--- src/rtl/instr_fetch_unit_pkg.sv ---
// Shared definitions for the instruction fetch unit: FSM state codes, next-PC select codes and
// the default reset PC.
package instr_fetch_unit_pkg;

  typedef enum logic [1:0] {
    StIdle  = 2'b00,
    StFetch = 2'b01,
    StExec  = 2'b10
  } state_e;

  typedef enum logic [1:0] {
    NpcSeq = 2'b00,
    NpcBr  = 2'b01,
    NpcJ   = 2'b10
  } npc_sel_e;

  localparam logic [31:0] DefaultResetPc = 32'h0000_3000;

endpackage

--- src/rtl/instr_fetch_unit_npc_calc.sv ---
// Combinational next-PC resolution: jump beats taken branch beats sequential.
module instr_fetch_unit_npc_calc
  import instr_fetch_unit_pkg::*;
(
  input  logic [31:0] pc,
  input  logic [25:0] instr_index,
  input  logic        jump,
  input  logic        branch,
  input  logic        zero,
  output logic [31:0] npc,
  output logic [31:0] pc_plus4
);

  npc_sel_e    sel;
  logic [31:0] br_off;

  always_comb begin
    pc_plus4 = pc + 32'd4;
    br_off   = {{14{instr_index[15]}}, instr_index[15:0], 2'b00};
    if (jump) begin
      sel = NpcJ;
    end else if (branch && zero) begin
      sel = NpcBr;
    end else begin
      sel = NpcSeq;
    end
    unique case (sel)
      NpcJ:    npc = {pc_plus4[31:28], instr_index, 2'b00};
      NpcBr:   npc = pc_plus4 + br_off;
      default: npc = pc_plus4;
    endcase
  end

endmodule

--- src/rtl/instr_fetch_unit.sv ---
// Fetch stage: PC, instruction register and IDLE/FETCH/EXEC sequencing.
// Optional alignment checking is enabled by defining IF_ALIGN_CHECK_EN.
module instr_fetch_unit
  import instr_fetch_unit_pkg::*;
#(
  parameter logic [31:0] RESET_PC = DefaultResetPc
) (
  input  logic        clk,
  input  logic        rst_n,
  output logic        imem_req,
  output logic [31:0] imem_addr,
  input  logic        imem_ready,
  input  logic [31:0] imem_rdata,
  output logic [31:0] instr,
  output logic [5:0]  opcode,
  output logic [5:0]  funct,
  output logic        instr_valid,
  input  logic        exec_done,
  input  logic        jump,
  input  logic        branch,
  input  logic        zero,
  output logic [31:0] pc,
  output logic [31:0] pc_plus4
`ifdef IF_ALIGN_CHECK_EN
  ,
  output logic        align_err
`endif
);

  state_e      state_q, state_d;
  logic [31:0] pc_q, pc_d;
  logic [31:0] instr_q, instr_d;
  logic [31:0] npc, npc_eff;

  instr_fetch_unit_npc_calc u_npc_calc (
    .pc          (pc_q),
    .instr_index (instr_q[25:0]),
    .jump        (jump),
    .branch      (branch),
    .zero        (zero),
    .npc         (npc),
    .pc_plus4    (pc_plus4)
  );

`ifdef IF_ALIGN_CHECK_EN
  logic align_err_q, align_err_d;
  assign npc_eff   = npc;
  assign align_err = align_err_q;
`else
  assign npc_eff = npc & 32'hFFFF_FFFC;
`endif

  always_comb begin
    state_d = state_q;
    pc_d    = pc_q;
    instr_d = instr_q;
`ifdef IF_ALIGN_CHECK_EN
    align_err_d = align_err_q;
`endif
    unique case (state_q)
      StIdle: begin
`ifdef IF_ALIGN_CHECK_EN
        // Once flagged, the unit parks here until reset.
        if (align_err_q) begin
          state_d = StIdle;
        end else if (pc_q[1:0] != 2'b00) begin
          align_err_d = 1'b1;
          state_d     = StIdle;
        end else begin
          state_d = StFetch;
        end
`else
        state_d = StFetch;
`endif
      end
      StFetch: begin
        if (imem_ready) begin
          instr_d = imem_rdata;
          state_d = StExec;
        end
      end
      StExec: begin
        if (exec_done) begin
`ifdef IF_ALIGN_CHECK_EN
          if (npc_eff[1:0] != 2'b00) begin
            align_err_d = 1'b1;
            state_d     = StIdle;
          end else begin
            pc_d    = npc_eff;
            state_d = StFetch;
          end
`else
          pc_d    = npc_eff;
          state_d = StFetch;
`endif
        end
      end
      default: state_d = StIdle;
    endcase
  end

  always_ff @(posedge clk or negedge rst_n) begin
    if (!rst_n) begin
      state_q <= StIdle;
      pc_q    <= RESET_PC;
      instr_q <= 32'h0;
`ifdef IF_ALIGN_CHECK_EN
      align_err_q <= 1'b0;
`endif
    end else begin
      state_q <= state_d;
      pc_q    <= pc_d;
      instr_q <= instr_d;
`ifdef IF_ALIGN_CHECK_EN
      align_err_q <= align_err_d;
`endif
    end
  end

  assign imem_req    = (state_q == StFetch);
  assign imem_addr   = pc_q;
  assign instr       = instr_q;
  assign opcode      = instr_q[31:26];
  assign funct       = instr_q[5:0];
  assign instr_valid = (state_q == StExec);
  assign pc          = pc_q;

endmodule
--- config.mk ---
export PLATFORM = asap7
export DESIGN_NAME = instr_fetch_unit
export DESIGN_NICKNAME = d
export VERILOG_FILES = /design/src/rtl/instr_fetch_unit_pkg.sv /design/src/rtl/instr_fetch_unit_npc_calc.sv /design/src/rtl/instr_fetch_unit.sv
export SDC_FILE = /design/constraint.sdc
export NUM_CORES = 1
export LEC_CHECK = 0
export ABC_CLOCK_PERIOD_IN_PS = 430
export BUFFER_PORTS_ARGS = -buffer_cell BUFx2_ASAP7_75t_R
export CORE_AREA = 1 1 18.6 18.8
export CORNER = BC
export CTS_CLUSTER_SIZE = 16
export DETAILED_ROUTE_END_ITERATION = 10
export DIE_AREA = 0 0 19.6 19.8
export GPL_ROUTABILITY_DRIVEN = 1
export PLACE_DENSITY_LB_ADDON = 0.25
export SKIP_LAST_GASP = 1
export SYNTH_ARGS = -nofsm -noshare
export SYNTH_HDL_FRONTEND = slang
export SYNTH_SLANG_ARGS = --single-unit
--- constraint.sdc ---
# times in ps, capacitances in fF
create_clock -name clk -period 430 [get_ports clk]
set_clock_uncertainty 20 [all_clocks]
set_input_delay 21.5 -clock clk [delete_from_list [all_inputs] [get_ports clk]]
set_output_delay 21.5 -clock clk [all_outputs]
set_load 1 [all_outputs]
; ---- After elaboration in Yosys (flattened, before gate mapping)
; Index checks and enable logic that the tools add are counted.
[totals]
reg_bits = 64
word_cells = 22
in_bits = 39
[op_classes]
mux = 6
addsub = 2
n_eq_ne = 6
n_reduce_logical = 5
[ops]
columns = cell, count
row1 = $pmux W32 S2, 1
row2 = $add A32 B3 Y32 const B, 1
row3 = $add A32 B32 Y32, 1
row4 = $mux W2, 3
row5 = $pmux W2 S3, 1
row6 = $reduce_and A2 Y1, 3
row7 = $eq A2 B1 Y1 const B, 2
row8 = $eq A2 B2 Y1 const B, 2
row9 = $ne A2 B1 Y1 const B, 2
row10 = $logic_not A2 Y1, 1
row11 = $logic_and A1 B1 Y1, 1
row12 = $mux W1, 1

; ---- Logic depth before layout (Yosys ltp)
; Gate-level depths: netlist of the first run.
[depth]
word_depth = 5
ltp_mapped = 15
ltp_nobuf = 13

; ---- Cells and area by module
; From an unflattened synthesis of the first run, not the netlist that was laid out.
[hier_totals]
hier_cells = 938
hier_area_um2 = 111.654
[modules_own_cells]
columns = module, instances, area_per_inst_um2, cells_per_inst, seq_area_each_um2
row1 = instr_fetch_unit_npc_calc, 1, 66.106, 607, 0.000
row2 = instr_fetch_unit, 1, 45.548, 331, 24.261

; ---- Least setup slack after synthesis of the first run
; No wires, ideal clock.
[synth_timing]
path_type = flip-flop to flip-flop
startpoint = register pc_q[2] (netlist: imem_addr[2])
endpoint = register pc_q[31] (netlist: imem_addr[31])
path_slack_ps = 17.8
t_arrival_ps = 377.3
t_required_ps = 395.1
stages_incl_launch_ff = 16
cell_sequence = DFFASRHQNx1 BUFx3 OR5x1 BUFx6f OR3x1 BUFx6f OR4x2 AO32x1 BUFx6f XNOR2x1 OR4x1 OR3x1 OA21x2 OAI21x1 AO221x1 AND4x2
[synth_between]
elab_chain_cells = 3
[synth_rtl]
columns = item, line
row1 = "start, declared", instr_fetch_unit.sv:31  ; logic [31:0] pc_q, pc_d;
row2 = "start signal, assigned", instr_fetch_unit.sv:112  ; pc_q <= pc_d;
row3 = $add A32 B3 Y32 (*), instr_fetch_unit_npc_calc.sv:18  ; pc_plus4 = pc + 32'd4;
row4 = $add A32 B32 Y32, instr_fetch_unit_npc_calc.sv:29  ; NpcBr: npc = pc_plus4 + br_off;
row5 = $pmux W32 S2 (*), instr_fetch_unit_npc_calc.sv:27  ; unique case (sel)
; Mark *: on every way between the ends. The rest lies on a longest branch, timed or not.
; A chain may end at the register's enable or synchronous reset.

; ---- Worst setup path after layout of the first run
[layout_timing]
startpoint = register pc_q[13] (netlist: imem_addr[13])
endpoint = register pc_q[28] (netlist: imem_addr[28])
; Same word-level chain as after synthesis.

==> results of run 1 <==
## flip-flops by register name (all words and copies together), names as in the netlist
name and cells:
state_q 2, instr 32, imem_addr 30
## metrics by stage
stage | worst slack [ps] | area (um2)
final | 24.4 | 120
after global routing | 15.2 | 120
after CTS | 26.0 | 120
after detailed placement | 28.7 | 108
after global placement | 31.1 | 108
after floorplan | 17.8 | 97.0
## kinds of logic (layout without fill, tap and decap cells)
kind of cell	after synthesis	count (layout)	share of synthesized area, %
AO/OA/AOI/OAI	230	230	28.1
XOR/XNOR	57	57	9.73
adder cells (fa/ha/maj)	6	6	0.914
buffers and inverters	183	439	11.9
flip-flops	64	64	25.8
other	2	70	0.0930
AND/OR/NAND/NOR	233	233	23.5
## layout by cell type, fill, tap and decap left out, types with 3 or more instances in the layout
master	instances
AND2x2	23
AND3x1	20
AND4x1	12
AND5x1	3
AO211x2	4
AO21x1	76
AO221x1	25
AO31x2	3
AO32x1	4
AOI21x1	13
AOI22x1	5
BUFx2	308
BUFx3	21
BUFx4	9
DFFASRHQNx1	64
INVx1	89
INVx2	3
INVx5	3
MAJx2	5
NAND2x1	27
NAND3x1	3
NOR2x1	53
NOR3x1	7
OA211x2	11
OA21x2	60
OA22x2	5
OA31x2	3
OAI21x1	10
OR2x2	18
OR3x1	32
OR3x2	3
OR4x1	19
OR5x1	7
TIEHIx1	64
TIELOx1	6
XNOR2x2	48
XOR2x2	8
## worst min-delay path by stage
stage               endpoint  slack [ps]  depth (start not counted)      startpoint
3_3_place_gp       instr[29]          16                          2  imem_rdata[29]
4_1_cts            instr[18]        0.09                          5  imem_rdata[18]
5_1_grt        imem_addr[30]         0.7                          2           rst_n
2_1_floorplan  imem_addr[12]         -24                          0           rst_n
6_report       imem_addr[30]          -4                          2           rst_n
3_5_place_dp        instr[1]          16                          2   imem_rdata[1]
## power groups by stage
stage	clock [mW]	combinational, mW	sequential, mW
after detailed placement	0	2.12	0.536
after global placement	0	2.12	0.536
after floorplan	0	1.75	0.507
after global routing	0.209	2.29	0.541
final	0.199	2.20	0.531
after CTS	0.201	2.20	0.530
## routing by layer
layer	up-vias	routed length (um)	GRT usage [%]
M1	3216	-	-
M2	4690	1100	19.8
M3	569	1350	17.9
M4	115	264	2.26
M5	0	104	2.10
M6	0	0	0
M7	-	0	0
## cell type report
| type | instances | area share (%) |
|---|---|---|
| tie cells | 70 | 2.55 |
| repair buffers | 330 | 20.3 |
| flip-flops and latches | 64 | 20.2 |
| multi-input cells | 526 | 48.7 |
| inverters | 93 | 3.44 |
| clock buffers | 12 | 1.30 |
| clock inverters | 4 | 0.328 |
| well taps | 130 | 3.15 |
## what timing repair did
action | 4_1_cts | 5_1_grt
hold buffers | 131 | 3
endpoints found under the hold margin | 66 | 3
setup buffers | 0 | 0
==> metrics.yaml, run 1 <==
clocking:
  cts-buffers-inserted: 9
  clkLatencyLatePin_ps: 49
  cts.sinks: 64
  clkTransAtPathRegs_ps: 19
  cts_tree: "built"
  cts-root-buf: "BUFx4"
  h-tree-depth: 3
  clockBufferDepth: 2
  ctsResizeCount: 0
worst_setup_path:
  reg2reg_depth: 12
  worstPathArrival_ps: 422
  rrSetupSlack_ps: 24
  path_max_fanout: 9
  crit_path_cell_trace: "OR4x2, OR3x1, OR4x1, NOR3x1, XNOR2x2, INVx2, XNOR2x2, AND5x1, OA21x2, AND3x1, OR4x1, OA211x2"
  startpoint: "imem_addr[13]"
  critPathBufInv: 1
  r2r-start: "imem_addr[13]"
  cp-endpoint: "imem_addr[28]"
  path_class: "reg2reg"
  endpoint_kind: "flop"
  cp.depth: 12
  r2r_end: "imem_addr[28]"
  critPathSlowestCell: "DFFASRHQNx1"
  crit_family: "simple AND/OR/NAND/NOR gates"
  worstPathRequired_ps: 447
  cp-start-kind: "flop"
  max_stage_delay_ps: 49
global_route:
  grt_max_degree: 53
  grt_usage_pct: 8.68
  grt_pass1_vias: 7855
  grt_pass1_wl_um: 4200
  overflow: 0
routing:
  totalWireLength_um: 2820
  post_drt_via_cell_ratio: 6.99
  vias: 8590
  first_iter_violations: 234
  drc: 0
  drtPass1Iterations: 4
  drt-wirelength-per-cell_um: 2.29
  antenna_left: 0
sta:
  max_slew_margin_pct: 37.0
  setup_viol: 0
  max_freq_mhz: 2470
  worst_slew_pin_slew_ps: 202
  report.final.slew_viol_count: 0
  hold_violations: 2
  min_period_ps: 406
  hold_ws_ps: -4.34
  rsz0062_at_grt: "false"
  tns_ps: 0
  min_period_over_period_pct: 94.3
floorplanning:
  placementRows: 65
  core_um2: 308
  die_w_um: 19.6
  ioPinCount: 181
  initial_core_util_pct: 30.5
  dieArea_um2: 388
  fp.dieH_um: 19.8
synthesis:
  synth_warnings: 1
  yosysSeqAreaShare_pct: 25.8
  ys_types: 51
  ys.flop_type: "DFFASRHQNx1"
  syn_area_um2: 94.1
  synth_common_cells: "INVx1, BUFx2, AO21x1, DFFASRHQNx1, OA21x2"
  synth.top_cells.by_area: "DFFASRHQNx1, XNOR2x2, AO21x1, OA21x2, BUFx2"
  yosys.area.top_type: "DFFASRHQNx1"
  async_reset_ff_share_pct: 100
  syn_inst: 775
  avgSynthCellArea_um2: 0.121
  synth_top_area_share_pct: 25.8
  synth-seq-cells: 64
  synth.most_common_cell: "INVx1"
placement:
  portBuffers: 174
  placedCellCount: 1079
  dp_hpwl_um: 2110
  gp_congestion: 0.579
final_layout:
  final_cells: 1229
  syn2layout_area_growth_pct: 27.8
  antenna_cells: 0
  utilization_pct: 39.0
  drive_gt1_share_pct: 50.1
  seqCellArea_um2: 24.3
  multiInputGateArea_um2: 58.6
  final_nets: 1134
  fillCellCount: 1640
power:
  p_leak_nw: 66.4
  pwr_density_cell_mw_per_mm2: 24400
  switching_power_mw: 1.27
  clkPwrFrac_pct: 6.8
  p_total_mw: 2.93
  vdd_drop_max_mv: 3.79
  swShare_pct: 43.4
  comb_power_share_pct: 75.1
  seqPwrFrac_pct: 18.1
  p_int_mw: 1.66
status:
  status: "complete, but fails checks"
  violations: "hold timing"
run:
  maxCapViolCount: 0
min_path:
  hold_class: "in2async"
Power figures use the tool's default switching activity.
==> inputs of run 2 (changes only) <==
--- a/config.mk
+++ b/config.mk
@@ -5,13 +5,14 @@
 export SDC_FILE = /design/constraint.sdc
 export NUM_CORES = 1
 export LEC_CHECK = 0
+export ABC_AREA = 1
 export ABC_CLOCK_PERIOD_IN_PS = 430
 export BUFFER_PORTS_ARGS = -buffer_cell BUFx2_ASAP7_75t_R
-export CORE_AREA = 1 1 18.6 18.8
+export CORE_AREA = 1 1 19.9 20.1
 export CORNER = BC
 export CTS_CLUSTER_SIZE = 16
 export DETAILED_ROUTE_END_ITERATION = 10
-export DIE_AREA = 0 0 19.6 19.8
+export DIE_AREA = 0 0 20.9 21.1
 export GPL_ROUTABILITY_DRIVEN = 1
 export PLACE_DENSITY_LB_ADDON = 0.25
 export SKIP_LAST_GASP = 1
==> run 2 against run 1 <==
Effect of this change:
- the run now ends clean
- largest cell class unchanged
- die area grew 14%
- non-clock buffer count fell by 41
- sequential power fell by 2%
- critical path type unchanged
==> metrics.yaml, run 2 <==
status:
  status: "complete, no violations"  # was complete, but fails checks
final_layout:
  syn2layout_area_growth_pct: 21.5  # was 27.8%
  antenna_cells: 0  # unchanged
  final_common_cell: "BUFx2"  # unchanged
  largest_reg_flops: 32  # unchanged
  utilization_pct: 37.3  # was 39.0%
  drive_gt1_share_pct: 37.5  # was 50.1%
  final_cell_mix: "BUFx2, INVx1, NOR2x1"  # was BUFx2, INVx1, AO21x1
  final_nets: 1286  # was 1,134
global_route:
  grt_pass1_wl_um: 4880  # was 4200 um
  grt_max_degree: 35  # was 53
  grt_usage_pct: 9.00  # was 8.68%
  grt_pass1_vias: 8586  # was 7,855
  overflow: 0  # unchanged
sta:
  min_period_over_period_pct: 90.1  # was 94.3%
  tns_ps: 0  # unchanged
  fin_ws_ps: 42.4  # was 24.4 ps
  hold_violations: 0  # was 2
  rsz0062_at_grt: "false"  # unchanged
  min_period_ps: 388  # was 406 ps
  worst_slew_pin_slew_ps: 208  # was 202 ps
  max_slew_margin_pct: 35.0  # was 37.0%
  max_freq_mhz: 2580  # was 2470 MHz
  setup_viol: 0  # unchanged
  report.final.slew_viol_count: 0  # unchanged
clocking:
  ctsResizeCount: 0  # unchanged
  postCtsSetupRepairBufs: 0  # unchanged
  cts-buffers-inserted: 9  # unchanged
  h-tree-depth: 3  # unchanged
  cts-root-buf: "BUFx4"  # unchanged
  cts_tree: "built"  # unchanged
  cts.sinks: 64  # unchanged
  clkTransAtPathRegs_ps: 21  # was 19 ps
  clkLatencyLatePin_ps: 50  # was 49 ps
  hold_buffers: 108  # was 131
  clockBufferDepth: 2  # unchanged
synthesis:
  synth_common_cells: "INVx1, NOR2x1, NAND2x1, BUFx2, OAI21x1"  # was INVx1, BUFx2, AO21x1, DFFASRHQNx1, OA21x2
  yosys.area.top_type: "DFFASRHQNx1"  # unchanged
  synth_comb_area_leader: "simple AND/OR/NAND/NOR gates"  # was compound AO/OA/AOI/OAI gates
  synth-seq-cells: 64  # unchanged
  synth_compound_area_share_pct: 27.9  # was 28.1%
  synth_top_area_share_pct: 22.2  # was 25.8%
  async_reset_ff_share_pct: 100  # unchanged
  synth_warnings: 1  # unchanged
  syn_inst: 956  # was 775
  synth.most_common_cell: "INVx1"  # unchanged
  synthXorXnorAreaFrac_pct: 6.47  # was 9.73%
  syn_area_um2: 109  # was 94.1 um2
  ys_types: 39  # was 51
  yosysSeqAreaShare_pct: 22.2  # was 25.8%
  synth.top_cells.by_area: "DFFASRHQNx1, NOR2x1, NAND2x1, OAI21x1, AOI21x1"  # was DFFASRHQNx1, XNOR2x2, AO21x1, OA21x2, BUFx2
  ys.flop_type: "DFFASRHQNx1"  # unchanged
  avgSynthCellArea_um2: 0.115  # was 0.121 um2
  yosys.area_share.simple_pct: 30.4  # was 23.5%
  yosys.area_share.adder_pct: 0.666  # was 0.914%
worst_setup_path:
  endpoint_kind: "flop"  # unchanged
  reg2reg_depth: 16  # was 12
  path_class: "reg2reg"  # unchanged
  worstPathArrival_ps: 403  # was 422 ps
  crit_path_cell_trace: "NOR2x2, NAND2x2, NOR2x2, NAND2x1, NOR2x1, NAND2x1, AOI21x1, NOR2x2, NAND2x1, OAI21x1, INVx1, AOI21x1, NOR2x1, AOI21x1, OAI21x1, AOI22x1"  # was OR4x2, OR3x1, OR4x1, NOR3x1, XNOR2x2, INVx2, XNOR2x2, AND5x1, OA21x2, AND3x1, OR4x1, OA211x2
  max_stage_delay_ps: 56  # was 49 ps
  cp-start-kind: "flop"  # unchanged
  crit_family: "simple AND/OR/NAND/NOR gates"  # unchanged
  critPathBufInv: 1  # unchanged
  cp.depth: 16  # was 12
  critPathSlowestCell: "DFFASRHQNx1"  # unchanged
  worstPathRequired_ps: 446  # was 447 ps
  path_max_fanout: 8  # was 9
floorplanning:
  initial_core_util_pct: 30.7  # was 30.5%
  ioPinCount: 181  # unchanged
  placementRows: 70  # was 65
  die_w_um: 20.9  # was 19.6 um
  dieArea_um2: 441  # was 388 um2
  fp.dieH_um: 21.1  # was 19.8 um
  core_um2: 356  # was 308 um2
routing:
  drc: 0  # unchanged
  first_iter_violations: 95  # was 234
  post_drt_via_cell_ratio: 6.59  # was 6.99
  antenna_left: 0  # unchanged
  drt-wirelength-per-cell_um: 2.36  # was 2.29 um
  drtPass1Iterations: 4  # unchanged
  totalWireLength_um: 3290  # was 2820 um
  vias: 9162  # was 8,590
power:
  seqPwrFrac_pct: 15.8  # was 18.1%
  vdd_drop_max_mv: 4.64  # was 3.79 mV
  swShare_pct: 55.2  # was 43.4%
  p_total_mw: 3.28  # was 2.93 mW
  clkPwrFrac_pct: 5.0  # was 6.8%
  comb_power_share_pct: 79.2  # was 75.1%
  p_leak_nw: 72.9  # was 66.4 nW
  p_int_mw: 1.47  # was 1.66 mW
  pwr_density_cell_mw_per_mm2: 24700  # was 24,400 mW/mm2
  switching_power_mw: 1.81  # was 1.27 mW
min_path:
  min_path_cells: 5
  hold_class: "in2reg"  # was in2async
placement:
  dp_hpwl_um: 2580  # was 2110 um
  portBuffers: 174  # unchanged
  gp_congestion: 0.567  # was 0.579
  dp_slack_ps: 47.9  # was 28.7 ps
run:
  maxCapViolCount: 0  # unchanged
[run 2: cell count changes in the layout (fill, tap and decap cells not counted), moves of 18 or more]
cell	change
NAND2x1	+74
INVx1	+61
OAI21x1	+58
AOI21x1	+53
NOR2x1	+52
XNOR2x2	-47
XOR2x2	+33
OR3x1	-32
BUFx2	-25
AND3x1	+24
NOR2x2	+21
AO21x1	-19
OR4x1	-19
OA21x2	-18
[run 2: worst min-delay path, stage by stage]
cell,delay (ps)
BUFx2,10
BUFx2,14
BUFx2,18
AO21x1,16
OAI21x1,5
[run 2: cell families after synthesis]
| kind of cell | count (synthesis) |
|---|---|
| compound gates | 269 |
| xor+xnor | 44 |
| fa+ha+maj | 5 |
| buf+inv | 240 |
| flops | 64 |
| other cells | 2 |
| simple gates | 332 |
[run 2: layout make-up]
cell class / count / area [um2]
clock buffers: 10 / 0.991
repair buffers: 289 / 21.2
multi-input cells: 650 / 71.6
tie cells: 70 / 3.06
clock inverters: 6 / 0.539
flip-flops and latches: 64 / 24.3
well taps: 140 / 4.08
fillers: 1912 / 223
inverters: 162 / 7.30
[run 2: worst paths after layout]
path	startpoint	to	slack [ps]
setup / recovery	imem_addr[2]	imem_addr[23]	42
hold / removal	exec_done	imem_addr[31]	0.5
setup reg to reg	imem_addr[2]	imem_addr[23]	42
hold reg to reg	imem_addr[9]	imem_addr[9]	28
max in group asynchronous	rst_n	instr[11]	336
min in group asynchronous	rst_n	imem_addr[12]	10
[run 2: routing by layer]
metal  vias to the layer above  track usage [%]  routed length (um)
M1                        3528                -                   -
M2                        5060             21.2                1310
M3                         479             18.0                1610
M4                          95             2.54                 289
M5                           0             2.06                  84
M6                           0                0                   0
M7                           -                0                   0
[run 2: through the flow]
| step | cell area, um2 | hold WS, ps | instances |
|---|---|---|---|
| 2_1_floorplan | 112 | -24.3 | 1024 |
| 3_3_place_gp | 124 | 23.4 | 1267 |
| 3_5_place_dp | 124 | 25.8 | 1267 |
| 4_1_cts | 133 | 0.0599 | 1391 |
| 5_1_grt | 133 | 0.267 | 1391 |
| 6_report | 133 | 0.537 | 1391 |
[run 2: power groups by stage]
stage	logic (mW)	registers, mW	clock network, mW
floorplan	2.15	0.494	0
global placement	2.57	0.523	0
detailed placement	2.57	0.524	0
CTS	2.61	0.517	0.168
global route	2.72	0.525	0.176
finish	2.60	0.518	0.165
==> inputs of run 3 (changes only) <==
--- a/config.mk
+++ b/config.mk
@@ -8,14 +8,16 @@
 export ABC_AREA = 1
 export ABC_CLOCK_PERIOD_IN_PS = 430
 export BUFFER_PORTS_ARGS = -buffer_cell BUFx2_ASAP7_75t_R
-export CORE_AREA = 1 1 19.9 20.1
+export CORE_AREA = 1 1 21.5 21.7
 export CORNER = BC
 export CTS_CLUSTER_SIZE = 16
 export DETAILED_ROUTE_END_ITERATION = 10
-export DIE_AREA = 0 0 20.9 21.1
+export DIE_AREA = 0 0 22.5 22.7
 export GPL_ROUTABILITY_DRIVEN = 1
 export PLACE_DENSITY_LB_ADDON = 0.25
 export SKIP_LAST_GASP = 1
 export SYNTH_ARGS = -nofsm -noshare
 export SYNTH_HDL_FRONTEND = slang
+export SYNTH_HIERARCHICAL = 1
+export SYNTH_MINIMUM_KEEP_SIZE = 0
 export SYNTH_SLANG_ARGS = --single-unit
==> run 3 against run 2 <==
Effect of this change:
- maximum frequency is 5.6% lower
- clock-buffer cell count increased by 1
- critical path type unchanged
- global-route usage is 0.18 points lower
- utilization decreased by 0.55 points
- cell area grew 16%
- largest cell class unchanged
- highest routed layer unchanged
- critical endpoint is now imem_addr[21]
- die area rose by 16%
==> metrics.yaml, run 3 <==
clocking:
  cts-buffers-inserted: 9  # unchanged
  clkTransAtPathRegs_ps: 19  # was 21 ps
  cts.sinks: 64  # unchanged
  cts-root-buf: "BUFx4"  # unchanged
  clkLatencyLatePin_ps: 50  # about the same
  cts_tree: "built"  # unchanged
  postCtsSetupRepairBufs: 0  # unchanged
  h-tree-depth: 3  # unchanged
  clockBufferDepth: 2  # unchanged
  ctsResizeCount: 0  # unchanged
routing:
  drc: 0  # unchanged
  vias: 10400  # was 9,162
  post_drt_via_cell_ratio: 6.56  # was 6.59
  first_iter_violations: 114  # was 95
  antenna_left: 0  # unchanged
  drt-wirelength-per-cell_um: 2.35  # was 2.36 um
  totalWireLength_um: 3740  # was 3290 um
  drtPass1Iterations: 4  # unchanged
synthesis:
  syn_inst: 1118  # was 956
  synth_warnings: 33  # was 1
  avgSynthCellArea_um2: 0.115  # about the same
  syn_area_um2: 129  # was 109 um2
run:
  maxCapViolCount: 0  # unchanged
sta:
  setup_viol: 0  # unchanged
  rsz0062_at_grt: "false"  # unchanged
  worst_slew_pin_slew_ps: 216  # was 208 ps
  tns_ps: 0  # unchanged
  min_period_over_period_pct: 95.5  # was 90.1%
  max_freq_mhz: 2440  # was 2580 MHz
  min_period_ps: 411  # was 388 ps
  hold_violations: 0  # unchanged
  max_slew_margin_pct: 32.5  # was 35.0%
  report.final.slew_viol_count: 0  # unchanged
floorplanning:
  dieArea_um2: 511  # was 441 um2
  fp.dieH_um: 22.7  # was 21.1 um
  die_w_um: 22.5  # was 20.9 um
  placementRows: 76  # was 70
  initial_core_util_pct: 30.7  # about the same
  core_um2: 420  # was 356 um2
  ioPinCount: 181  # unchanged
power:
  vdd_drop_max_mv: 4.19  # was 4.64 mV
  p_leak_nw: 86.8  # was 72.9 nW
  pwr_density_cell_mw_per_mm2: 20200  # was 24,700 mW/mm2
  p_total_mw: 3.12  # was 3.28 mW
placement:
  portBuffers: 174  # unchanged
  gp_congestion: 0.590  # was 0.567
  placed_area_um2: 143  # was 124 um2
  placedCellCount: 1447  # was 1,267
  dp_hpwl_um: 2930  # was 2580 um
worst_setup_path:
  cp-start-kind: "flop"  # unchanged
  endpoint_kind: "flop"  # unchanged
  worstPathRequired_ps: 447  # was 446 ps
  worstPathArrival_ps: 427  # was 403 ps
  startpoint: "imem_addr[3]"  # was imem_addr[2]
  r2r-start: "imem_addr[3]"  # was imem_addr[2]
  path_class: "reg2reg"  # unchanged
  path_max_fanout: 6  # was 8
global_route:
  grt_max_degree: 35  # unchanged
  grt_usage_pct: 8.82  # was 9.00%
  grt_pass1_vias: 9700  # was 8,586
  overflow: 0  # unchanged
  grt_pass1_wl_um: 5520  # was 4880 um
min_path:
  hold_class: "in2reg"  # unchanged
  hold_start: "imem_rdata[18]"  # was exec_done
final_layout:
  final_common_cell: "BUFx2"  # unchanged
  antenna_cells: 0  # unchanged
  final_cell_mix: "BUFx2, NAND2x1, INVx1"  # was BUFx2, INVx1, NOR2x1
  fin_area_um2: 154  # was 133 um2
  syn2layout_area_growth_pct: 19.9  # was 21.5%
  final_nets: 1475  # was 1,286
  final_cells: 1592  # was 1,391
  largest_reg_flops: 32  # unchanged
  drive_gt1_share_pct: 31.9  # was 37.5%
status:
  status: "complete, no violations"  # unchanged
==> run 3: repair_timing <==
item | 4_1_cts | 5_1_grt
setup endpoints to repair | 0 | 0
hold buffers | 128 | 1
hold endpoints to repair | 62 | 1
==> run 3: stage by stage <==
stage	util (%)	worst slack, ps	hold WS [ps]
global route	36.8	6.21	0.426
floorplan	-	59.0	-24.3
detailed placement	34.1	25.3	20.7
finish	36.8	19.4	4.33
CTS	36.8	21.0	0.0787
global placement	34.1	27.8	20.5
==> run 3: worst max-delay path, stage by stage (launching register included) <==
cell and delay (ps):
DFFASRHQNx1 41, INVx1 24, NAND2x2 20, NOR2x1 19
NAND3x1 34, BUFx3 23, XNOR2x2 28, NOR2x1 12
NOR2x1 16, NAND2x1 21, NOR2x1 17, INVx1 13
NOR2x1 10, NAND2x1 17, NAND2x1 14, XOR2x2 27
AO21x1 15, NAND3x1 9, NAND2x1 12
==> run 3: cell type report <==
class                   instances  area (um2)
fillers                      2161         265
well taps                     152        4.43
repair buffers                329        24.5
clock inverters                 5       0.452
inverters                     176        7.86
tie cells                      70        3.06
multi-input cells             785        88.6
clock buffers                  11        1.33
flip-flops and latches         64        24.3
==> run 3: final timing paths <==
path,cells after the start,end,slack [ps]
min in group asynchronous,6,imem_addr[13],11
worst max-delay path,18,imem_addr[21],19
max in group asynchronous,6,imem_addr[10],334
worst min-delay path,6,instr[18],4
worst max register to register,18,imem_addr[21],19
worst min register to register,3,instr[20],31
==> run 3: metal layers <==
| layer | global-route usage (%) | wire length [um] |
|---|---|---|
| M7 | 0 | 0 |
| M6 | 0 | 0 |
| M5 | 2.25 | 124 |
| M4 | 2.38 | 253 |
| M3 | 18.2 | 1840 |
| M2 | 20.0 | 1530 |
==> run 3: power breakdown <==
group / total (mW) / leakage (nW) / switching, mW / internal (mW)
clock network: 0.188 / 1.41 / 0.105 / 0.0838
registers: 0.396 / 7.13 / 0.0352 / 0.361
logic: 2.54 / 78.3 / 1.52 / 1.02
